This run uses the ASAP7 PDK with modified .lib files. The gates' delay, capacitance and power values were changed, so the results differ from those of the original ASAP7. The other PDK files (.lef, .gds, wire RC) are unchanged.

--- src/rtl/mem_stall_unit.sv ---
// Memory stall unit: issues IF/MEM memory requests, holds them until answered,
// captures early responses and stalls the whole pipeline until every access this cycle is done.
module mem_stall_unit #(
  parameter int XLEN    = 32,
  parameter int CNT_W   = 32,
  parameter int TIMEOUT = 1024
) (
  input  logic             clk,
  input  logic             rst,
  input  logic             if_req,
  input  logic [XLEN-1:0]  if_addr,
  input  logic             mem_read,
  input  logic             mem_write,
  input  logic [XLEN-1:0]  mem_addr,
  input  logic [XLEN-1:0]  mem_wdata,
  input  logic [3:0]       mem_mbe,
  input  logic             imem_resp,
  input  logic [XLEN-1:0]  imem_rdata,
  input  logic             dmem_resp,
  input  logic [XLEN-1:0]  dmem_rdata,
  output logic             imem_read,
  output logic [XLEN-1:0]  imem_address,
  output logic             dmem_read,
  output logic             dmem_write,
  output logic [XLEN-1:0]  dmem_address,
  output logic [XLEN-1:0]  dmem_wdata,
  output logic [3:0]       dmem_mbe,
  output logic             stall_pipeline,
  output logic [XLEN-1:0]  if_rdata,
  output logic [XLEN-1:0]  mem_rdata,
  output logic [CNT_W-1:0] stall_count,
  output logic             timeout_err
);

  localparam int WAIT_W = (TIMEOUT > 0) ? $clog2(TIMEOUT + 1) : 1;
  localparam logic [WAIT_W-1:0] TO_VAL = WAIT_W'(TIMEOUT);

  typedef enum logic {PEND = 1'b0, DONE = 1'b1} port_state_t;

  port_state_t i_state, i_state_nxt, d_state, d_state_nxt;
  logic i_done, d_done, i_ok, d_ok, d_active;
  logic [XLEN-1:0]   if_rdata_q, mem_rdata_q;
  logic [WAIT_W-1:0] wait_cnt;

  always_ff @(posedge clk or posedge rst) begin
    if (rst) begin
      i_state <= PEND;
      d_state <= PEND;
    end else begin
      i_state <= i_state_nxt;
      d_state <= d_state_nxt;
    end
  end

  // A response only counts as "early" when the pipeline is held; otherwise it is consumed this cycle.
  always_comb begin
    i_state_nxt = i_state;
    d_state_nxt = d_state;
    case (i_state)
      PEND:    if (if_req && imem_resp && stall_pipeline) i_state_nxt = DONE;
      DONE:    if (!stall_pipeline) i_state_nxt = PEND;
      default: i_state_nxt = PEND;
    endcase
    case (d_state)
      PEND:    if (d_active && dmem_resp && stall_pipeline) d_state_nxt = DONE;
      DONE:    if (!stall_pipeline) d_state_nxt = PEND;
      default: d_state_nxt = PEND;
    endcase
  end

  always_comb begin
    i_done         = (i_state == DONE);
    d_done         = (d_state == DONE);
    d_active       = mem_read | mem_write;
    imem_read      = if_req & ~i_done;
    dmem_read      = mem_read & ~d_done;
    dmem_write     = mem_write & ~d_done;
    imem_address   = if_addr;
    dmem_address   = mem_addr;
    dmem_wdata     = mem_wdata;
    dmem_mbe       = mem_mbe;
    i_ok           = ~if_req | i_done | imem_resp;
    d_ok           = ~d_active | d_done | dmem_resp;
    stall_pipeline = ~(i_ok & d_ok);
    if_rdata       = imem_resp ? imem_rdata : if_rdata_q;
    mem_rdata      = dmem_resp ? dmem_rdata : mem_rdata_q;
  end

  always_ff @(posedge clk or posedge rst) begin
    if (rst) begin
      if_rdata_q  <= '0;
      mem_rdata_q <= '0;
    end else begin
      if (i_state == PEND && i_state_nxt == DONE) if_rdata_q  <= imem_rdata;
      if (d_state == PEND && d_state_nxt == DONE) mem_rdata_q <= dmem_rdata;
    end
  end

  // wait_cnt saturates at TIMEOUT so a long stall cannot wrap it back below the threshold.
  always_ff @(posedge clk or posedge rst) begin
    if (rst) begin
      stall_count <= '0;
      wait_cnt    <= '0;
      timeout_err <= 1'b0;
    end else if (stall_pipeline) begin
      stall_count <= stall_count + 1'b1;
      if (wait_cnt != TO_VAL) wait_cnt <= wait_cnt + 1'b1;
      if (TIMEOUT != 0 && wait_cnt == TO_VAL - 1'b1) timeout_err <= 1'b1;
    end else begin
      wait_cnt <= '0;
    end
  end

endmodule

--- config.mk ---
export PLATFORM = asap7
export DESIGN_NAME = mem_stall_unit
export DESIGN_NICKNAME = d
export VERILOG_FILES = /design/src/rtl/mem_stall_unit.sv
export SDC_FILE = /design/constraint.sdc
export NUM_CORES = 1
export LEC_CHECK = 0
export BUFFER_PORTS_ARGS = -buffer_cell BUFx2_ASAP7_75t_R
export CORE_MARGIN = 3
export CORE_UTILIZATION = 25
export CORNER = WC
export DETAILED_ROUTE_END_ITERATION = 16
export PLACE_DENSITY_LB_ADDON = 0.1
export SYNTH_ARGS = -nofsm -noshare
export SYNTH_HDL_FRONTEND = slang
export SYNTH_SLANG_ARGS = --single-unit
export WC_NLDM_LIB_FILES = /design/modified/asap7sc7p5t_AO_RVT_SS_nldm_211120.lib /design/modified/asap7sc7p5t_INVBUF_RVT_SS_nldm_220122.lib /design/modified/asap7sc7p5t_OA_RVT_SS_nldm_211120.lib /design/modified/asap7sc7p5t_SIMPLE_RVT_SS_nldm_211120.lib /design/modified/asap7sc7p5t_SEQ_RVT_SS_nldm_220123.lib
--- constraint.sdc ---
# times in ps, capacitances in fF
create_clock -name clk -period 1598 [get_ports clk]
set_input_delay 159.8 -clock clk [delete_from_list [all_inputs] [get_ports clk]]
set_output_delay 159.8 -clock clk [all_outputs]
set_load 1 [all_outputs]
--- asap7_excerpts/config.mk ---
# From asap7/config.mk (excerpt)
# A value set with ?= is a default, which the design's own settings replace.
export DONT_USE_CELLS          = *x1p*_ASAP7* *xp*_ASAP7*
export DONT_USE_CELLS          += SDF* ICG*
export MIN_ROUTING_LAYER       ?= M2
export MIN_CLK_ROUTING_LAYER   ?= M4
export MAX_ROUTING_LAYER       ?= M7
--- asap7_excerpts/tech.lef ---
# From asap7/lef/asap7_tech_1x_201209.lef (excerpt)
LAYER M2
  TYPE ROUTING ;
  DIRECTION HORIZONTAL ;
  WIDTH 0.018 ;
  PITCH 0.045 0.036 ;
END M2
LAYER M3
  TYPE ROUTING ;
  DIRECTION VERTICAL ;
  PITCH 0.036 ;
  WIDTH 0.018 ;
END M3
LAYER M4
  TYPE ROUTING ;
  DIRECTION HORIZONTAL ;
  PITCH 0.048 ;
  WIDTH 0.024 ;
END M4
LAYER M5
  TYPE ROUTING ;
  DIRECTION VERTICAL ;
  PITCH 0.048 ;
  WIDTH 0.024 ;
END M5
LAYER M6
  TYPE ROUTING ;
  DIRECTION HORIZONTAL ;
  PITCH 0.064 ;
  WIDTH 0.032 ;
END M6
LAYER M7
  TYPE ROUTING ;
  DIRECTION VERTICAL ;
  PITCH 0.064 ;
  WIDTH 0.032 ;
  TYPE ROUTING ;
  DIRECTION VERTICAL ;
END M7
# From asap7/lef/asap7sc7p5t_28_R_1x_220121a.lef (excerpt)
SITE asap7sc7p5t
  CLASS CORE ;
  SIZE 0.054 BY 0.270 ;
END asap7sc7p5t
--- asap7_excerpts/setRC.tcl ---
# From asap7/setRC.tcl (excerpt)
# kohm/um and fF/um, for estimates until the routed wires are extracted.
set_layer_rc -layer M2 -resistance 4.62311E-02 -capacitance 1.84542E-01
set_layer_rc -layer M3 -resistance 3.63251E-02 -capacitance 1.53955E-01
set_layer_rc -layer M4 -resistance 2.03083E-02 -capacitance 1.89434E-01
set_layer_rc -layer M5 -resistance 1.93005E-02 -capacitance 1.71593E-01
set_layer_rc -layer M6 -resistance 1.18619E-02 -capacitance 1.76146E-01
set_layer_rc -layer M7 -resistance 1.25311E-02 -capacitance 1.47030E-01
set_wire_rc -signal -resistance 3.23151E-02 -capacitance 1.73323E-01
set_wire_rc -clock -resistance 5.13971E-02 -capacitance 1.44549E-01
--- asap7_excerpts/modified/cells.lib ---
/* modified .lib: these are not the original PDK's values */
/* Excerpt of the modified library that the flow read. It holds, for a selection of cell families,
   the type with the most instances after synthesis of run 1. It also covers part of the worst setup
   path after layout of run 1. Some of that path's arcs have their delay table, with only the index
   points near the path's slews and loads. Where several tables fit an arc's edges, the slowest sets
   its delay; tables that set no delay on this path are left out. The other tables are samples, cut
   to their first index points. All files have the units and conditions of the first. Other cells,
   attributes and tables are omitted. */
/* /design/modified/asap7sc7p5t_AO_RVT_SS_nldm_211120.lib (modified) */
library (asap7sc7p5t_AO_RVT_SS_nldm_211120) {
  delay_model : table_lookup;
  capacitive_load_unit (1,ff);
  leakage_power_unit : "1pW";
  time_unit : "1ps";
  voltage_unit : "1V";
  nom_voltage : 0.63;
  lu_table_template (delay_template_7x7_x1) {
    variable_1 : input_net_transition;
    variable_2 : total_output_net_capacitance;
  }
  cell (AOI21x1_ASAP7_75t_R) {
    area : 0.11664;
    leakage_power () {
      value : 1392.75;
    }
    pin (Y) {
      direction : output;
      function : "(!A1 * !B) + (!A2 * !B)";
      max_capacitance : 23.04;
      timing () {
        related_pin : "A1";
        timing_sense : negative_unate;
        timing_type : combinational;
        cell_rise (delay_template_7x7_x1) {
          index_1 ("5, 10");
          index_2 ("0.36, 0.72");
          values ( \
            "18.4281, 22.1891", \
            "20.2471, 24.0355" \
          );
        }
      }
    }
    pin (A1) {
      direction : input;
      capacitance : 1.24563;
      rise_capacitance : 1.23518;
      fall_capacitance : 1.24563;
    }
    pin (A2) {
      direction : input;
      capacitance : 1.07128;
      rise_capacitance : 1.07128;
      fall_capacitance : 1.06855;
    }
    pin (B) {
      direction : input;
      capacitance : 1.29028;
      rise_capacitance : 1.29028;
      fall_capacitance : 1.28773;
    }
  }
}
/* /design/modified/asap7sc7p5t_INVBUF_RVT_SS_nldm_220122.lib (modified) */
library (asap7sc7p5t_INVBUF_RVT_SS_nldm_211120) {
  lu_table_template (delay_template_7x7_x1) {
    variable_1 : input_net_transition;
    variable_2 : total_output_net_capacitance;
  }
  cell (BUFx2_ASAP7_75t_R) {
    area : 0.0729;
    leakage_power () {
      value : 1678.45;
    }
    pin (Y) {
      direction : output;
      function : "A";
      max_capacitance : 92.16;
      timing () {
        related_pin : "A";
        timing_sense : positive_unate;
        timing_type : combinational;
        cell_rise (delay_template_7x7_x1) {
          index_1 ("160, 320");
          index_2 ("11.52, 23.04, 46.08, 92.16");
          values ( \
            "104.026, 144.227, 224.533, 385.293", \
            "125.832, 166.067, 246.766, 407.635" \
          );
        }
        cell_fall (delay_template_7x7_x1) {
          index_1 ("5, 10, 20, 40");
          index_2 ("1.44, 2.88, 5.76");
          values ( \
            "30.1823, 35.2477, 43.8582", \
            "31.983, 37.0321, 45.6549", \
            "35.9247, 40.9916, 49.6028", \
            "43.5882, 48.6636, 57.2406" \
          );
        }
      }
    }
    pin (A) {
      direction : input;
      capacitance : 0.57741;
      rise_capacitance : 0.57741;
      fall_capacitance : 0.577267;
    }
  }
  cell (INVx1_ASAP7_75t_R) {
    area : 0.04374;
    leakage_power () {
      value : 841.518;
    }
    pin (Y) {
      direction : output;
      function : "!A";
      max_capacitance : 46.08;
    }
    pin (A) {
      direction : input;
      capacitance : 0.64243;
      rise_capacitance : 0.64243;
      fall_capacitance : 0.641704;
    }
  }
  cell (INVx4_ASAP7_75t_R) {
    area : 0.08748;
    pin (Y) {
      direction : output;
      function : "!A";
      max_capacitance : 184.32;
      timing () {
        related_pin : "A";
        timing_sense : negative_unate;
        timing_type : combinational;
        cell_rise (delay_template_7x7_x1) {
          index_1 ("10, 20, 40, 80");
          index_2 ("23.04, 46.08");
          values ( \
            "79.8753, 147.555", \
            "86.8183, 154.509", \
            "100.323, 168.561", \
            "128.312, 195.781" \
          );
        }
      }
    }
    pin (A) {
      direction : input;
      capacitance : 2.40974;
      rise_capacitance : 2.40974;
      fall_capacitance : 2.40762;
    }
  }
}
/* /design/modified/asap7sc7p5t_OA_RVT_SS_nldm_211120.lib (modified) */
library (asap7sc7p5t_OA_RVT_SS_nldm_211120) {
  lu_table_template (delay_template_7x7_x1) {
    variable_1 : input_net_transition;
    variable_2 : total_output_net_capacitance;
  }
  power_lut_template (power_template_7x7_x1) {
    variable_1 : input_transition_time;
    variable_2 : total_output_net_capacitance;
  }
  cell (OA21x2_ASAP7_75t_R) {
    area : 0.10206;
    leakage_power () {
      value : 3793.43;
    }
    pin (Y) {
      direction : output;
      function : "(A1 * B) + (A2 * B)";
      max_capacitance : 92.16;
      timing () {
        related_pin : "B";
        timing_sense : positive_unate;
        timing_type : combinational;
        when : "(A1 * !A2)";
        cell_fall (delay_template_7x7_x1) {
          index_1 ("20, 40, 80");
          index_2 ("1.44, 2.88, 5.76");
          values ( \
            "29.469, 33.8253, 41.335", \
            "36.1988, 40.5963, 48.1929", \
            "46.1027, 50.7659, 58.5101" \
          );
        }
      }
      internal_power () {
        related_pin : "B";
        when : "(!A1 * A2)";
        rise_power (power_template_7x7_x1) {
          index_1 ("5, 10, 20");
          index_2 ("1.44, 2.88");
          values ( \
            "0.136277, 0.142264", \
            "0.134371, 0.140146", \
            "0.13115, 0.13638" \
          );
        }
      }
    }
    pin (A1) {
      direction : input;
      capacitance : 0.605346;
      rise_capacitance : 0.599831;
      fall_capacitance : 0.605346;
    }
    pin (A2) {
      direction : input;
      capacitance : 0.64065;
      rise_capacitance : 0.64065;
      fall_capacitance : 0.639731;
    }
    pin (B) {
      direction : input;
      capacitance : 0.627297;
      rise_capacitance : 0.627297;
      fall_capacitance : 0.620145;
    }
  }
}
/* /design/modified/asap7sc7p5t_SIMPLE_RVT_SS_nldm_211120.lib (modified) */
library (asap7sc7p5t_SIMPLE_RVT_SS_nldm_211120) {
  lu_table_template (delay_template_7x7_x1) {
    variable_1 : input_net_transition;
    variable_2 : total_output_net_capacitance;
  }
  power_lut_template (power_template_7x7_x1) {
    variable_1 : input_transition_time;
    variable_2 : total_output_net_capacitance;
  }
  cell (AND3x1_ASAP7_75t_R) {
    area : 0.08748;
    leakage_power () {
      value : 1357.02;
    }
    pin (Y) {
      direction : output;
      function : "(A * B * C)";
      max_capacitance : 46.08;
      timing () {
        related_pin : "A";
        timing_sense : positive_unate;
        timing_type : combinational;
        cell_rise (delay_template_7x7_x1) {
          index_1 ("5, 10, 20");
          index_2 ("0.72, 1.44");
          values ( \
            "39.4829, 46.6654", \
            "40.9732, 48.1134", \
            "44.3895, 51.5506" \
          );
        }
      }
    }
    pin (A) {
      direction : input;
      capacitance : 0.729728;
      rise_capacitance : 0.727571;
      fall_capacitance : 0.729728;
    }
    pin (B) {
      direction : input;
      capacitance : 0.679807;
      rise_capacitance : 0.679807;
      fall_capacitance : 0.667639;
    }
    pin (C) {
      direction : input;
      capacitance : 0.678756;
      rise_capacitance : 0.678756;
      fall_capacitance : 0.664237;
    }
  }
  cell (NAND2x1_ASAP7_75t_R) {
    area : 0.08748;
    leakage_power () {
      value : 1540.05;
    }
    pin (Y) {
      direction : output;
      function : "(!A) + (!B)";
      max_capacitance : 46.08;
      timing () {
        related_pin : "B";
        timing_sense : negative_unate;
        timing_type : combinational;
        cell_fall (delay_template_7x7_x1) {
          index_1 ("160, 320");
          index_2 ("0.72, 1.44");
          values ( \
            "28.6566, 38.4121", \
            "34.9965, 48.2965" \
          );
        }
      }
      internal_power () {
        related_pin : "B";
        rise_power (power_template_7x7_x1) {
          index_1 ("5, 10, 20");
          index_2 ("0.72, 1.44, 2.88");
          values ( \
            "0.171866, 0.177241, 0.181152", \
            "0.164807, 0.171538, 0.1762", \
            "0.159326, 0.162957, 0.169753" \
          );
        }
      }
    }
    pin (A) {
      direction : input;
      capacitance : 1.12838;
      rise_capacitance : 1.12838;
      fall_capacitance : 1.08875;
    }
    pin (B) {
      direction : input;
      capacitance : 1.12782;
      rise_capacitance : 1.12771;
      fall_capacitance : 1.12782;
    }
  }
  cell (NOR2x1_ASAP7_75t_R) {
    area : 0.08748;
    leakage_power () {
      value : 1122.6;
    }
    pin (Y) {
      direction : output;
      function : "(!A * !B)";
      max_capacitance : 46.08;
      timing () {
        related_pin : "A";
        timing_sense : negative_unate;
        timing_type : combinational;
        cell_rise (delay_template_7x7_x1) {
          index_1 ("5, 10");
          index_2 ("0.72, 1.44");
          values ( \
            "15.1997, 20.2683", \
            "16.9787, 22.0849" \
          );
        }
      }
    }
    pin (A) {
      direction : input;
      capacitance : 1.19406;
      rise_capacitance : 1.15963;
      fall_capacitance : 1.19406;
    }
    pin (B) {
      direction : input;
      capacitance : 1.21368;
      rise_capacitance : 1.21368;
      fall_capacitance : 1.21149;
    }
  }
  cell (OR3x1_ASAP7_75t_R) {
    area : 0.08748;
    leakage_power () {
      value : 1862.7;
    }
    pin (Y) {
      direction : output;
      function : "(A) + (B) + (C)";
      max_capacitance : 46.08;
      timing () {
        related_pin : "A";
        timing_sense : positive_unate;
        timing_type : combinational;
        cell_rise (delay_template_7x7_x1) {
          index_1 ("5, 10");
          index_2 ("0.72, 1.44, 2.88");
          values ( \
            "19.2508, 24.1277, 33.4729", \
            "20.996, 25.8969, 35.2861" \
          );
        }
      }
    }
    pin (A) {
      direction : input;
      capacitance : 0.598605;
      rise_capacitance : 0.598605;
      fall_capacitance : 0.597799;
    }
    pin (B) {
      direction : input;
      capacitance : 0.556884;
      rise_capacitance : 0.549697;
      fall_capacitance : 0.556884;
    }
    pin (C) {
      direction : input;
      capacitance : 0.557452;
      rise_capacitance : 0.547714;
      fall_capacitance : 0.557452;
    }
  }
  cell (TIEHIx1_ASAP7_75t_R) {
    area : 0.04374;
    leakage_power () {
      value : 1.47836;
    }
    pin (H) {
      direction : output;
      function : "1";
    }
  }
  cell (XNOR2x2_ASAP7_75t_R) {
    area : 0.16038;
    leakage_power () {
      value : 3312.76;
    }
    pin (Y) {
      direction : output;
      function : "(A * B) + (!A * !B)";
      max_capacitance : 92.16;
      timing () {
        related_pin : "A";
        timing_sense : positive_unate;
        timing_type : combinational;
        when : "B";
        cell_rise (delay_template_7x7_x1) {
          index_1 ("5, 10");
          index_2 ("1.44, 2.88");
          values ( \
            "36.093, 42.754", \
            "37.5909, 44.2542" \
          );
        }
      }
    }
    pin (A) {
      direction : input;
      capacitance : 0.911213;
      rise_capacitance : 0.910391;
      fall_capacitance : 0.911213;
    }
    pin (B) {
      direction : input;
      capacitance : 0.867379;
      rise_capacitance : 0.867379;
      fall_capacitance : 0.781384;
    }
  }
}
/* /design/modified/asap7sc7p5t_SEQ_RVT_SS_nldm_220123.lib (modified) */
library (asap7sc7p5t_SEQ_RVT_SS_nldm_220123) {
  lu_table_template (delay_template_7x7) {
    variable_1 : input_net_transition;
    variable_2 : total_output_net_capacitance;
  }
  power_lut_template (passive_power_template_7x1) {
    variable_1 : input_transition_time;
  }
  cell (DFFASRHQNx1_ASAP7_75t_R) {
    area : 0.37908;
    leakage_power () {
      value : 3203.51;
    }
    pin (QN) {
      direction : output;
      function : "IQN";
      max_capacitance : 46.08;
      timing () {
        related_pin : "CLK";
        timing_sense : non_unate;
        timing_type : rising_edge;
        cell_rise (delay_template_7x7) {
          index_1 ("5, 10, 20");
          index_2 ("0.72, 1.44, 2.88");
          values ( \
            "85.2145, 94.4023, 109.638", \
            "87.296, 96.5004, 111.731", \
            "91.4977, 100.711, 115.944" \
          );
        }
      }
    }
    pin (CLK) {
      direction : input;
      capacitance : 0.559837;
      rise_capacitance : 0.559837;
      fall_capacitance : 0.559081;
      internal_power () {
        when : "(!D * !RESETN * !SETN * !QN)";
        rise_power (passive_power_template_7x1) {
          index_1 ("5, 10, 20");
          values ( \
            "0.316279, 0.313937, 0.310227" \
          );
        }
      }
    }
    pin (D) {
      direction : input;
      capacitance : 0.680876;
      rise_capacitance : 0.680876;
      fall_capacitance : 0.672984;
    }
    pin (RESETN) {
      direction : input;
      capacitance : 0.908192;
      rise_capacitance : 0.908192;
      fall_capacitance : 0.904375;
    }
    pin (SETN) {
      direction : input;
      capacitance : 1.32407;
      rise_capacitance : 1.32407;
      fall_capacitance : 1.32341;
    }
    ff (IQN,IQNN) {
      clear : "!SETN";
      clocked_on : "CLK";
      next_state : "!D";
      preset : "!RESETN";
    }
  }
}
(results with the modified .lib)
== After elaboration in Yosys (flattened, before gate mapping) ==
Index checks and enable logic that the tools add are counted.
Widths: inputs -> output; s select.

* $add $sub $neg: 2
* Equality and inequality tests: 2
* Multiplexer cells: 9
* Bitwise gates (word level): 14
* Reductions and logical operators: 8

{| class="wikitable"
|+ Operators by type and width
! operator !! number
|-
| $mux 32 || 2
|-
| $add 32x1->32 const B || 1
|-
| $mux 11 || 2
|-
| $add 11x1->11 const B || 1
|-
| $eq 11x10->1 const B || 1
|-
| $ne 11x11->1 const B || 1
|-
| $logic_and 1x1->1 || 6
|-
| $not 1->1 || 5
|-
| $or 1x1->1 || 5
|-
| $and 1x1->1 || 4
|-
| $pmux 1 s2 || 2
|-
| $mux 1 || 3
|-
| $reduce_and 2->1 || 1
|-
| $reduce_bool 2->1 || 1
|}

* Bits in registers: 110
* Bits of input ports: 171
* Output and inout bits: 201

== Depth between registers and ports, before layout ==
Gate-level depths: netlist of run 1.

* Depth after elaboration: 10
* Mapped depth: 7
* Gate-level depth less buffers: 5

== Least setup slack after synthesis of run 1 ==
No wires, ideal clock.

* Path kind: input to output
* Start: in imem_resp
* End: out if_rdata[10]
* Arrival time: 423.9 ps
* Required time: 1,438.2 ps
* Setup slack: 1,014.3 ps
* Cell stages on the path: 4
* Path through: INVx1 -> BUFx2 -> NAND2x1 -> OA21x2

* Longest elaborated chain between the ends: 1

{| class="wikitable"
|+ RTL lines
! item !! line !! RTL
|-
| from (decl) || 17 || <nowiki>input logic imem_resp,</nowiki>
|-
| $mux 32 || 85 || <nowiki>if_rdata = imem_resp ? imem_rdata : if_rdata_q;</nowiki>
|-
| to (decl) || 29 || <nowiki>output logic [XLEN-1:0] if_rdata,</nowiki>
|}

Every way passes these cells.

== Worst setup path in the final report of run 1 ==
* Start: in dmem_resp
* End: out mem_rdata[25]

* Longest elaborated chain between the ends: 1

{| class="wikitable"
|+ RTL lines
! item !! line !! RTL
|-
| from (decl) || 19 || <nowiki>input logic dmem_resp,</nowiki>
|-
| $mux 32 || 86 || <nowiki>mem_rdata = dmem_resp ? dmem_rdata : mem_rdata_q;</nowiki>
|-
| to (decl) || 30 || <nowiki>output logic [XLEN-1:0] mem_rdata,</nowiki>
|}

Every way passes these cells.

== The excerpt's cells in the synthesized netlist of run 1 ==
{| class="wikitable"
|+ Cells by type
! library cell !! number !! area (µm²)
|-
| NAND2x1 || 137 || 11.985
|-
| OA21x2 || 129 || 13.166
|-
| BUFx2 || 127 || 9.258
|-
| DFFASRHQNx1 || 110 || 41.699
|-
| INVx1 || 41 || 1.793
|-
| XNOR2x2 || 27 || 4.330
|-
| OR3x1 || 23 || 2.012
|-
| AND3x1 || 9 || 0.787
|-
| NOR2x1 || 9 || 0.787
|-
| AOI21x1 || 1 || 0.117
|-
| TIEHIx1 || 1 || 0.044
|-
| other types (14) || 52 || 5.759
|-
| all cells || 666 || 91.737
|}

== Slew, load and delay along the final worst setup path of run 1 ==
Extracted parasitics: loads include the wires, and delays are computed at the effective capacitance, not at the whole load.

* Path kind: input to output
* Arrival at the input port: 159.8 ps

{| class="wikitable"
|+ Arc by arc
! library cell !! timing arc !! edge in and out !! input wire delay (ps) !! input slew (ps) !! load capacitance (fF) !! cell delay (ps)
|-
| BUFx2 || A to Y || fall to fall || 0.1 || 0.3 || 4.48 || 38.2
|-
| INVx4 || A to Y || fall to rise || 0.3 || 33.6 || 32.94 || 121.7
|-
| BUFx2 || A to Y || rise to rise || 8.9 || 237.9 || 30.92 || 177.5
|-
| NAND2x1 || B to Y || rise to fall || 11.2 || 265.2 || 0.77 || 33.6
|-
| OA21x2 || B to Y || fall to fall || 0.1 || 51.9 || 0.82 || 37.2
|-
| BUFx2 || A to Y || fall to fall || 0.1 || 20.8 || 1.32 || 35.8
|}

* Arrival time: 624.4 ps
* Required time: 1,438.2 ps
* Setup slack: 813.8 ps

(results with the modified .lib)
==> impl_metrics.toml, run 1 <==
[timing]
finalSetupTns_ps = 0
finalCritPeriodShare_pct = 49.1
rsz0062_at_grt = "no"
finalHoldViolCount = 0
finClkSkew_ps = 10.7
slew_headroom_pct = 17.1
period_minus_slack_ps = 784
slew_viol_final = 0
setup_viol = 0
timing.fmax_mhz = 1280
setup_ws_ps = 814
worst_pin_slew_ps = 265

[placement]
pre_cts_ws_ps = 815
dp_hpwl_um = 1930
port_buffers = 171
dp.cells = 964
gp_congestion = 0.527

[yosys]
synth.most_common_cell = "NAND2x1"
ys_types = 25
async_flop_share_pct = 100
synth_seq_cells = 110
synth_top_cell_by_area = "DFFASRHQNx1"
ys_seq_area_share_pct = 45.5
avgSynthCellArea_um2 = 0.138
synth_common_cells = "NAND2x1 (137), OA21x2 (129), BUFx2 (127), DFFASRHQNx1 (110), INVx1 (41)"
yosys-top-cells-area = "DFFASRHQNx1 (45%), OA21x2 (14%), NAND2x1 (13%), BUFx2 (10%), XNOR2x2 (4.7%)"
synthFlopType = "DFFASRHQNx1"
syn_area_um2 = 91.7
yosysWarningCount = 1
synthDominantCellAreaShare_pct = 45.5
synth_cells = 666

[route]
drt_first_pass_iters = 3
routed-wl-m3_um = 980
wirelength_um = 2510
viasPerCell = 6.33
route.detailed.drc = 0
drt_iter0_markers = 112
drt-m2-wl_um = 931
wire_per_inst_um = 2.57
route.m4.wl_um = 295
drt.antenna.violating_nets = 0
dr_total_vias = 6196

[power]
seq_power_share_pct = 53.1
p_clk_share_pct = 18.1
p_sw_mw = 0.0635
power_density_mw_per_mm2 = 2040
p_int_mw = 0.152
power_frac_comb_pct = 28.9
total_power_mw = 0.216
power.ir.vdd_worst_uv = 476
swShare_pct = 29.4
power_leakage_nw = 1080

[clock_tree]
clk_latency_ps = 119
cts_hold_buf = 0
postCtsResizedCells = 0
clockBufferDepth = 2
tritoncts = "built"
cts_buffers = 9
cts.sinks = 110
clk_pin_slew_worst_paths_ps = 60
root_buffer = "BUFx4"
postCtsSetupBuffers = 0
htreeDepth = 3

[critical_path]
startpoint = "dmem_resp"
crit_type = "in2out"
endpoint_kind = "primary output"
endpoint = "mem_rdata[25]"
timing.rr.start = "i_done"
path_max_fanout = 34
reg2regPathDepth = 4
startpoint_type = "input port"
reg2reg_to = "mem_rdata_q[25]"
worst_ep_required_time_ps = 1438
r2r_slack_ps = 992
crit_arrival_ps = 624

[layout]
stdcell_count = 979
area_growth_pct = 15.6
fin_nets = 1006
diodes = 0
drive_gt1_share_pct = 44.2
post-route-util_pct = 29.3

[global_routing]
track_usage_pct = 4.65
grt_pass1_wl_um = 3590
grt_max_degree = 96
grt_overflow_total = 0
first_global_vias = 5544

[worst_hold_path]
hp-class = "in2reg"
worstHoldStart = "imem_rdata[17]"

[floorplanning]
start_util_pct = 25.4
fp.coreArea_um2 = 361
die-area_um2 = 633
die_width_um = 25.2
num_io_pins = 372
fp.dieH_um = 25.2
fp-row-count = 70

[outcome]
status = "finished, final reports clean"

[flow_run]
maxCapViolations = 0
-- layout by cell type, fill, tap and decap left out, types with 6 or more instances in the layout --
| cell | n |
|---|---|
| AND3x1 | 9 |
| BUFx2 | 174 |
| BUFx4 | 9 |
| DFFASRHQNx1 | 110 |
| INVx1 | 38 |
| NAND2x1 | 137 |
| NOR2x1 | 9 |
| OA21x2 | 129 |
| OAI21x1 | 6 |
| OR3x1 | 23 |
| OR4x1 | 12 |
| OR4x2 | 6 |
| TIEHIx1 | 110 |
| XNOR2x2 | 27 |
-- routing by layer --
metal	GRT usage [%]	share of wire, %
M3	7.57	39
M7	0.0439	0.12
M5	2.92	11
M6	0.636	1.3
M2	8.94	37
M4	3.41	12
-- state kept, by name (all words and copies together), names as in the netlist --
signal	flops
wait_cnt	11
mem_rdata_q	32
if_rdata_q	32
i_done	1
stall_count	32
timeout_err	1
d_done	1
-- worst max-delay path, cell delays in order --
cell,delay (ps)
BUFx2,38
INVx4,122
BUFx2,177
NAND2x1,34
OA21x2,37
BUFx2,36
-- power by group through the flow --
stage               clock network, mW  logic, mW  registers (mW)
detailed placement                  0     0.0637           0.117
finish                         0.0390     0.0624           0.115
floorplan                           0     0.0499           0.117
global route                   0.0430     0.0665           0.116
CTS                            0.0413     0.0639           0.115
global placement                    0     0.0636           0.118
-- final cells by class --
cell class | instances | area [um2]
flip-flops and latches | 110 | 41.7
tie cells | 110 | 4.81
well taps | 140 | 4.08
fillers | 1824 | 255
clock inverters | 3 | 0.277
multi-input cells | 386 | 38.9
repair buffers | 177 | 13.1
inverters | 41 | 1.92
clock buffers | 12 | 1.22
-- worst min-delay path by stage --
stage	to	slack [ps]	cells past startpoint
6_report	if_rdata_q[17]	62	2
5_1_grt	if_rdata_q[17]	45	2
3_3_place_gp	timeout_err	95	1
4_1_cts	if_rdata_q[17]	51	2
2_1_floorplan	timeout_err	91	1
3_5_place_dp	timeout_err	94	1
-- cells by family after synthesis --
family	Yosys count	share of synthesized area, %
buffers and inverters	169	12.1
AO/OA/AOI/OAI	138	15.5
flip-flops	110	45.5
XOR/XNOR	31	5.48
other	1	0.0477
AND/OR/NAND/NOR	217	21.4
-- metrics by stage --
step	hold slack (ps)	cell area (um2)
2_1_floorplan	90.6	96.5
3_3_place_gp	95.0	105
3_5_place_dp	94.2	105
4_1_cts	51.1	106
5_1_grt	45.5	106
6_report	62.3	106
Note: power is estimated with default switching activity, not from simulation.
==> run 2, diff against run 1 <==
--- a/config.mk
+++ b/config.mk
@@ -5,6 +5,7 @@
 export SDC_FILE = /design/constraint.sdc
 export NUM_CORES = 1
 export LEC_CHECK = 0
+export ABC_AREA = 1
 export BUFFER_PORTS_ARGS = -buffer_cell BUFx2_ASAP7_75t_R
 export CORE_MARGIN = 3
 export CORE_UTILIZATION = 25
==> constraint.sdc (replaced) <==
# times in ps, capacitances in fF
create_clock -name clk -period 752 [get_ports clk]
set_input_delay 75.2 -clock clk [delete_from_list [all_inputs] [get_ports clk]]
set_output_delay 75.2 -clock clk [all_outputs]
set_load 1 [all_outputs]
(results with the modified .lib)
==> run 2 against run 1 <==
Net effect:
- flip-flop and latch count did not move
- critical path depth fell by 2
- combinational power rose to 2.6 times the previous value
- power rose by 130%
- wire length rose by 5.4%
- synthesized cell count rose by 14%
- die area rose by 5.4%
- non-clock buffer count rose by 69
- count of clock-buffer cells in the layout fell by 3
==> impl_metrics.toml, run 2 <==
[yosys]
synthDominantCellAreaShare_pct = 42.4
yosys-top-cells-area = "DFFASRHQNx1 (42%), NOR2x1 (16%), AO21x1 (12%), BUFx2 (9.1%), NAND2x1 (4.9%)"
async_flop_share_pct = 100
synth_cells = 757
yosysWarningCount = 1
avgSynthCellArea_um2 = 0.130
synth.most_common_cell = "NOR2x1"
synth_seq_cells = 110
ys_seq_area_share_pct = 42.4
synthFlopType = "DFFASRHQNx1"
ys_types = 28
synth_top_cell_by_area = "DFFASRHQNx1"
synth_common_cells = "NOR2x1 (179), AO21x1 (132), BUFx2 (123), DFFASRHQNx1 (110), NAND2x1 (55)"
syn_area_um2 = 98.2

[floorplanning]
start_util_pct = 25.6
die-area_um2 = 667
num_io_pins = 372
die_width_um = 25.8
fp-row-count = 72
fp.dieH_um = 25.8
fp.coreArea_um2 = 384

[route]
route.detailed.drc = 0
drt_first_pass_iters = 4
wirelength_um = 2650
dr_total_vias = 6857
route.m4.wl_um = 287
drt.antenna.violating_nets = 0
wire_per_inst_um = 2.33
viasPerCell = 6.03
routed-wl-m3_um = 1020
drt-m2-wl_um = 1070
drt_iter0_markers = 119

[timing]
finalSetupTns_ps = 0
finalCritPeriodShare_pct = 73.0
slew_headroom_pct = 23.0
finalHoldViolCount = 0
worst_pin_slew_ps = 246
timing.fmax_mhz = 1820
setup_viol = 0
rsz0062_at_grt = "no"
period_minus_slack_ps = 549
finClkSkew_ps = 11.0
slew_viol_final = 0

[global_routing]
grt_overflow_total = 0
track_usage_pct = 4.66
first_global_vias = 6273
grt_pass1_wl_um = 3840
grt_max_degree = 66

[clock_tree]
htreeDepth = 3
clk_pin_slew_worst_paths_ps = 63
clockBufferDepth = 2
tritoncts = "built"
clk_latency_ps = 121
root_buffer = "BUFx4"
cts_buffers = 9
postCtsSetupBuffers = 0
cts.sinks = 110

[critical_path]
reg2reg_to = "stall_count[18]"
crit_type = "reg2out"
worst_ep_required_time_ps = 677
crit_arrival_ps = 474
startpoint_type = "flop"
path_max_fanout = 25
endpoint_kind = "primary output"
reg2regPathDepth = 6
r2r_slack_ps = 220
timing.rr.start = "stall_count[3]"

[layout]
diodes = 0
fin_nets = 1161
post-route-util_pct = 30.5
drive_gt1_share_pct = 31.8
area_growth_pct = 19.2
layout.cells.most_common = "BUFx2"
reg_top3 = "if_rdata_q (32), mem_rdata_q (32), stall_count (32)"
mostFrequentLayoutCells = "BUFx2 (237), NOR2x1 (179), AO21x1 (132)"

[placement]
dp_hpwl_um = 2030
port_buffers = 171
gp_congestion = 0.521

[power]
power_leakage_nw = 1010
power.ir.vdd_worst_uv = 1230
seq_power_share_pct = 51.2
power_density_mw_per_mm2 = 4320
total_power_mw = 0.505
power_frac_comb_pct = 32.3
p_clk_share_pct = 16.5
p_sw_mw = 0.163
swShare_pct = 32.3
p_int_mw = 0.341

[outcome]
status = "finished, final reports clean"

[worst_hold_path]
worstHoldStart = "dmem_rdata[12]"
worstHoldEndpoint = "mem_rdata_q[12]"
hp-class = "in2reg"
holdPathStages = 3

[flow_run]
maxCapViolations = 0
run 2: cell count changes after synthesis, moves of 6 or more:
cell / before / now
AO21x1: 1 / 132
NAND2x1: 137 / 55
NAND3x1: 0 / 7
NOR2x1: 9 / 179
NOR3x1: 0 / 6
OA21x2: 129 / 7
OR3x1: 23 / 9
OR4x1: 12 / 3
OR4x2: 6 / 0
XNOR2x2: 27 / 0
XOR2x2: 0 / 26
run 2: critical path: stages, from the launching register on:
cell	delay, ps
DFFASRHQNx1	140
NAND2x1	52
OAI22x1	38
BUFx10	61
BUFx2	51
run 2: timing repair:
item | CTS | global route
hold buffers | 65 | 0
hold endpoints to repair | 85 | 0
resized for setup | 0 | 0
run 2: metal layers:
| layer | GRT usage (%) | vias up | part of all wire, % |
|---|---|---|---|
| M7 | 0 | - | 0 |
| M6 | 0.686 | 4 | 1.4 |
| M5 | 2.53 | 82 | 8.5 |
| M4 | 2.65 | 216 | 11 |
| M3 | 7.61 | 322 | 39 |
| M2 | 9.99 | 3586 | 40 |
| M1 | - | 2647 | - |
run 2: logic make-up (layout without fill, tap and decap cells):
logic type / Yosys count / count (layout) / share of synthesized area [%]
XOR/XNOR: 26 / 26 / 4.24
AND/OR/NAND/NOR: 284 / 284 / 26.5
other: 1 / 110 / 0.0445
AO/OA/AOI/OAI: 152 / 152 / 14.1
flip-flops: 110 / 110 / 42.4
buffers and inverters: 184 / 312 / 12.7
run 2: how the worst max path moves through the flow:
stage              startpoint         endpoint  slack, ps  cells past startpoint
2_1_floorplan             rst           d_done         53                      1
3_3_place_gp   stall_count[3]  stall_count[18]        232                      6
3_5_place_dp   stall_count[6]  stall_count[18]        224                      6
4_1_cts                d_done   stall_pipeline        193                      4
5_1_grt                d_done   stall_pipeline        174                      4
6_report               d_done   stall_pipeline        203                      4
run 2: power groups by stage:
stage / sequential, mW / combinational [mW] / clock [mW]
after floorplan: 0.263 / 0.127 / 0
after global placement: 0.265 / 0.161 / 0
after detailed placement: 0.265 / 0.161 / 0
after CTS: 0.259 / 0.167 / 0.0869
after global routing: 0.261 / 0.174 / 0.0911
final: 0.259 / 0.163 / 0.0832
run 2: area by class of cell:
class / instances / area [um2]
clock inverter: 6 / 0.554
fill: 1871 / 267
clock buffer: 9 / 0.919
tap: 144 / 4.20
multi-input combinational: 462 / 44.0
tie: 110 / 4.81
timing repair buffer: 246 / 18.4
sequential: 110 / 41.7
inverter: 51 / 2.42
run 2: metrics by stage:
step           std cells  hold slack [ps]  setup WS [ps]  area (um2)
2_1_floorplan        866             91.5           52.8         103
3_3_place_gp        1058             95.5            232         111
3_5_place_dp        1058             94.8            224         111
4_1_cts             1138             13.3            193         117
5_1_grt             1138             8.78            174         117
6_report            1138             21.9            203         117
==> run 3, diff against run 2 <==
==> constraint.sdc (replaced) <==
# times in ps, capacitances in fF
create_clock -name clk -period 550 [get_ports clk]
set_input_delay 55 -clock clk [delete_from_list [all_inputs] [get_ports clk]]
set_output_delay 55 -clock clk [all_outputs]
set_load 1 [all_outputs]
(results with the modified .lib)
==> run 3 against run 2 <==
Net effect:
- critical endpoint unchanged
- hold slack got worse by 11 ps
- count of clock-buffer cells in the layout is 4 higher
- clock skew shrank 1.3 ps
- worst setup slack got worse by 180 ps
- die area unchanged
- first-iteration DRC count down 10%
- utilization rose by 1.3 points
- design area is 4.3% higher
- non-clock buffer count grew 64
- global-route usage rose by 0.054 points
- cell count up 5.7%
- wire length is 1.0% higher
==> impl_metrics.toml, run 3 (same netlist as run 2, synthesis figures left out) <==
[critical_path]
crit_top_cell = "BUFx6f"
path_cells = "NAND2x2 -> OAI22x1 -> BUFx6f -> BUFx6f"
crit_family = "flip-flops"
crit_type = "reg2out"
timing.rr.start = "stall_count[5]"
endpoint_kind = "primary output"
path_buf_inv = 2
crit_arrival_ps = 470
startpoint = "i_done"
max_stage_delay_ps = 140
startpoint_type = "flop"
path_max_fanout = 33
crit_slowest_cell = "DFFASRHQNx1"
worst_ep_required_time_ps = 495

[clock_tree]
tritoncts = "built"
clk_pin_slew_worst_paths_ps = 56
clk_latency_ps = 120
htreeDepth = 3
clockBufferDepth = 2
cts_buffers = 9
cts.sinks = 110
root_buffer = "BUFx4"

[worst_hold_path]
hp-class = "in2reg"
worstHoldStart = "imem_rdata[11]"

[floorplanning]
num_io_pins = 372
die_width_um = 25.8
fp.dieH_um = 25.8
die-area_um2 = 667
fp.coreArea_um2 = 384
fp-row-count = 72
start_util_pct = 25.6

[timing]
slew_viol_final = 0
finClkSkew_ps = 9.76
period_minus_slack_ps = 525
timing.fmax_mhz = 1910
setup_viol = 0
rsz0062_at_grt = "yes"
setup_ws_ps = 25.5
worst_pin_slew_ps = 264
hold-worst-slack_ps = 11.3
finalCritPeriodShare_pct = 95.4
finalHoldViolCount = 0
slew_headroom_pct = 17.4

[flow_run]
maxCapViolations = 0

[route]
route.detailed.drc = 0
drt-m2-wl_um = 1080
route.m4.wl_um = 284
drt.antenna.violating_nets = 0
drt_first_pass_iters = 4
wirelength_um = 2670
drt_iter0_markers = 107
dr_total_vias = 7185
viasPerCell = 5.97
routed-wl-m3_um = 1050
routed.top_layer = "M6"
wire_per_inst_um = 2.22

[power]
power_leakage_nw = 1080
power_density_mw_per_mm2 = 5740
power.ir.vdd_worst_uv = 1460

[placement]
dp_hpwl_um = 2010
pre_cts_ws_ps = 39.9
dp.cells = 1061
gp_congestion = 0.532
port_buffers = 171

[global_routing]
first_global_vias = 6557
grt_pass1_wl_um = 3920
grt_max_degree = 66
grt_overflow_total = 0
track_usage_pct = 4.72

[layout]
layout.cells.most_common = "BUFx2"
diodes = 0
area_growth_pct = 24.3
stdcell_count = 1203
reg_top3 = "if_rdata_q (32), mem_rdata_q (32), stall_count (32)"
mostFrequentLayoutCells = "BUFx2 (300), NOR2x1 (179), AO21x1 (132)"
fin_nets = 1225
drive_gt1_share_pct = 36.0

[outcome]
status = "finished, final reports clean"
-- run 3: cell types whose count changed in the layout (fill, tap and decap cells not counted), moves of 2 or more --
cell    change
INVx5       -3
BUFx6f      +2
BUFx2      +63
BUFx4f      +3
-- run 3: final timing paths --
check                                       end  slack (ps)  cells past startpoint
worst max-delay path             stall_pipeline          25                      4
worst min-delay path             if_rdata_q[11]          11                      3
worst max register to register  stall_count[18]          31                      6
worst min register to register      timeout_err          96                      1
max in group asynchronous       stall_count[25]         336                      4
min in group asynchronous         if_rdata_q[1]          15                      3
-- run 3: what timing repair did --
item                                   4_1_cts  5_1_grt
setup endpoints to repair                    1        4
pin swaps                                    0        1
endpoints found under the hold margin      101       17
setup buffers                                1        0
gates resized for setup                      0        4
hold buffers                               109       17
-- run 3: report_power, final --
part           internal, mW  switching, mW
registers             0.309         0.0428
clock network        0.0422         0.0736
logic                 0.128          0.105
total                 0.478          0.221
-- run 3: worst min-delay path: stages --
cell	delay (ps)
BUFx2	26
BUFx2	32
AO21x1	50
-- run 3: routing by layer --
layer / vias up / global-route usage [%]
M6: 0 / 0.713
M3: 319 / 7.82
M4: 224 / 2.57
M2: 3780 / 10.1
M5: 86 / 2.50
M7: - / 0
M1: 2776 / -
-- run 3: layout make-up --
class / instances / area, um2
sequential: 110 / 41.7
multi-input combinational: 462 / 44.0
clock buffer: 13 / 1.34
timing repair buffer: 310 / 23.3
tie: 110 / 4.81
tap: 144 / 4.20
clock inverter: 3 / 0.248
inverter: 51 / 2.51
fill: 1952 / 262
-- run 3: stage by stage --
step	instance area [um2]	util, %	setup TNS, ps	power, mW
after floorplan	103	-	0	0.532
after global placement	111	29.0	0	0.582
after detailed placement	111	29.0	0	0.583
after CTS	121	31.4	0	0.711
after global routing	122	31.8	-0.0172	0.732
final	122	31.8	0	0.701
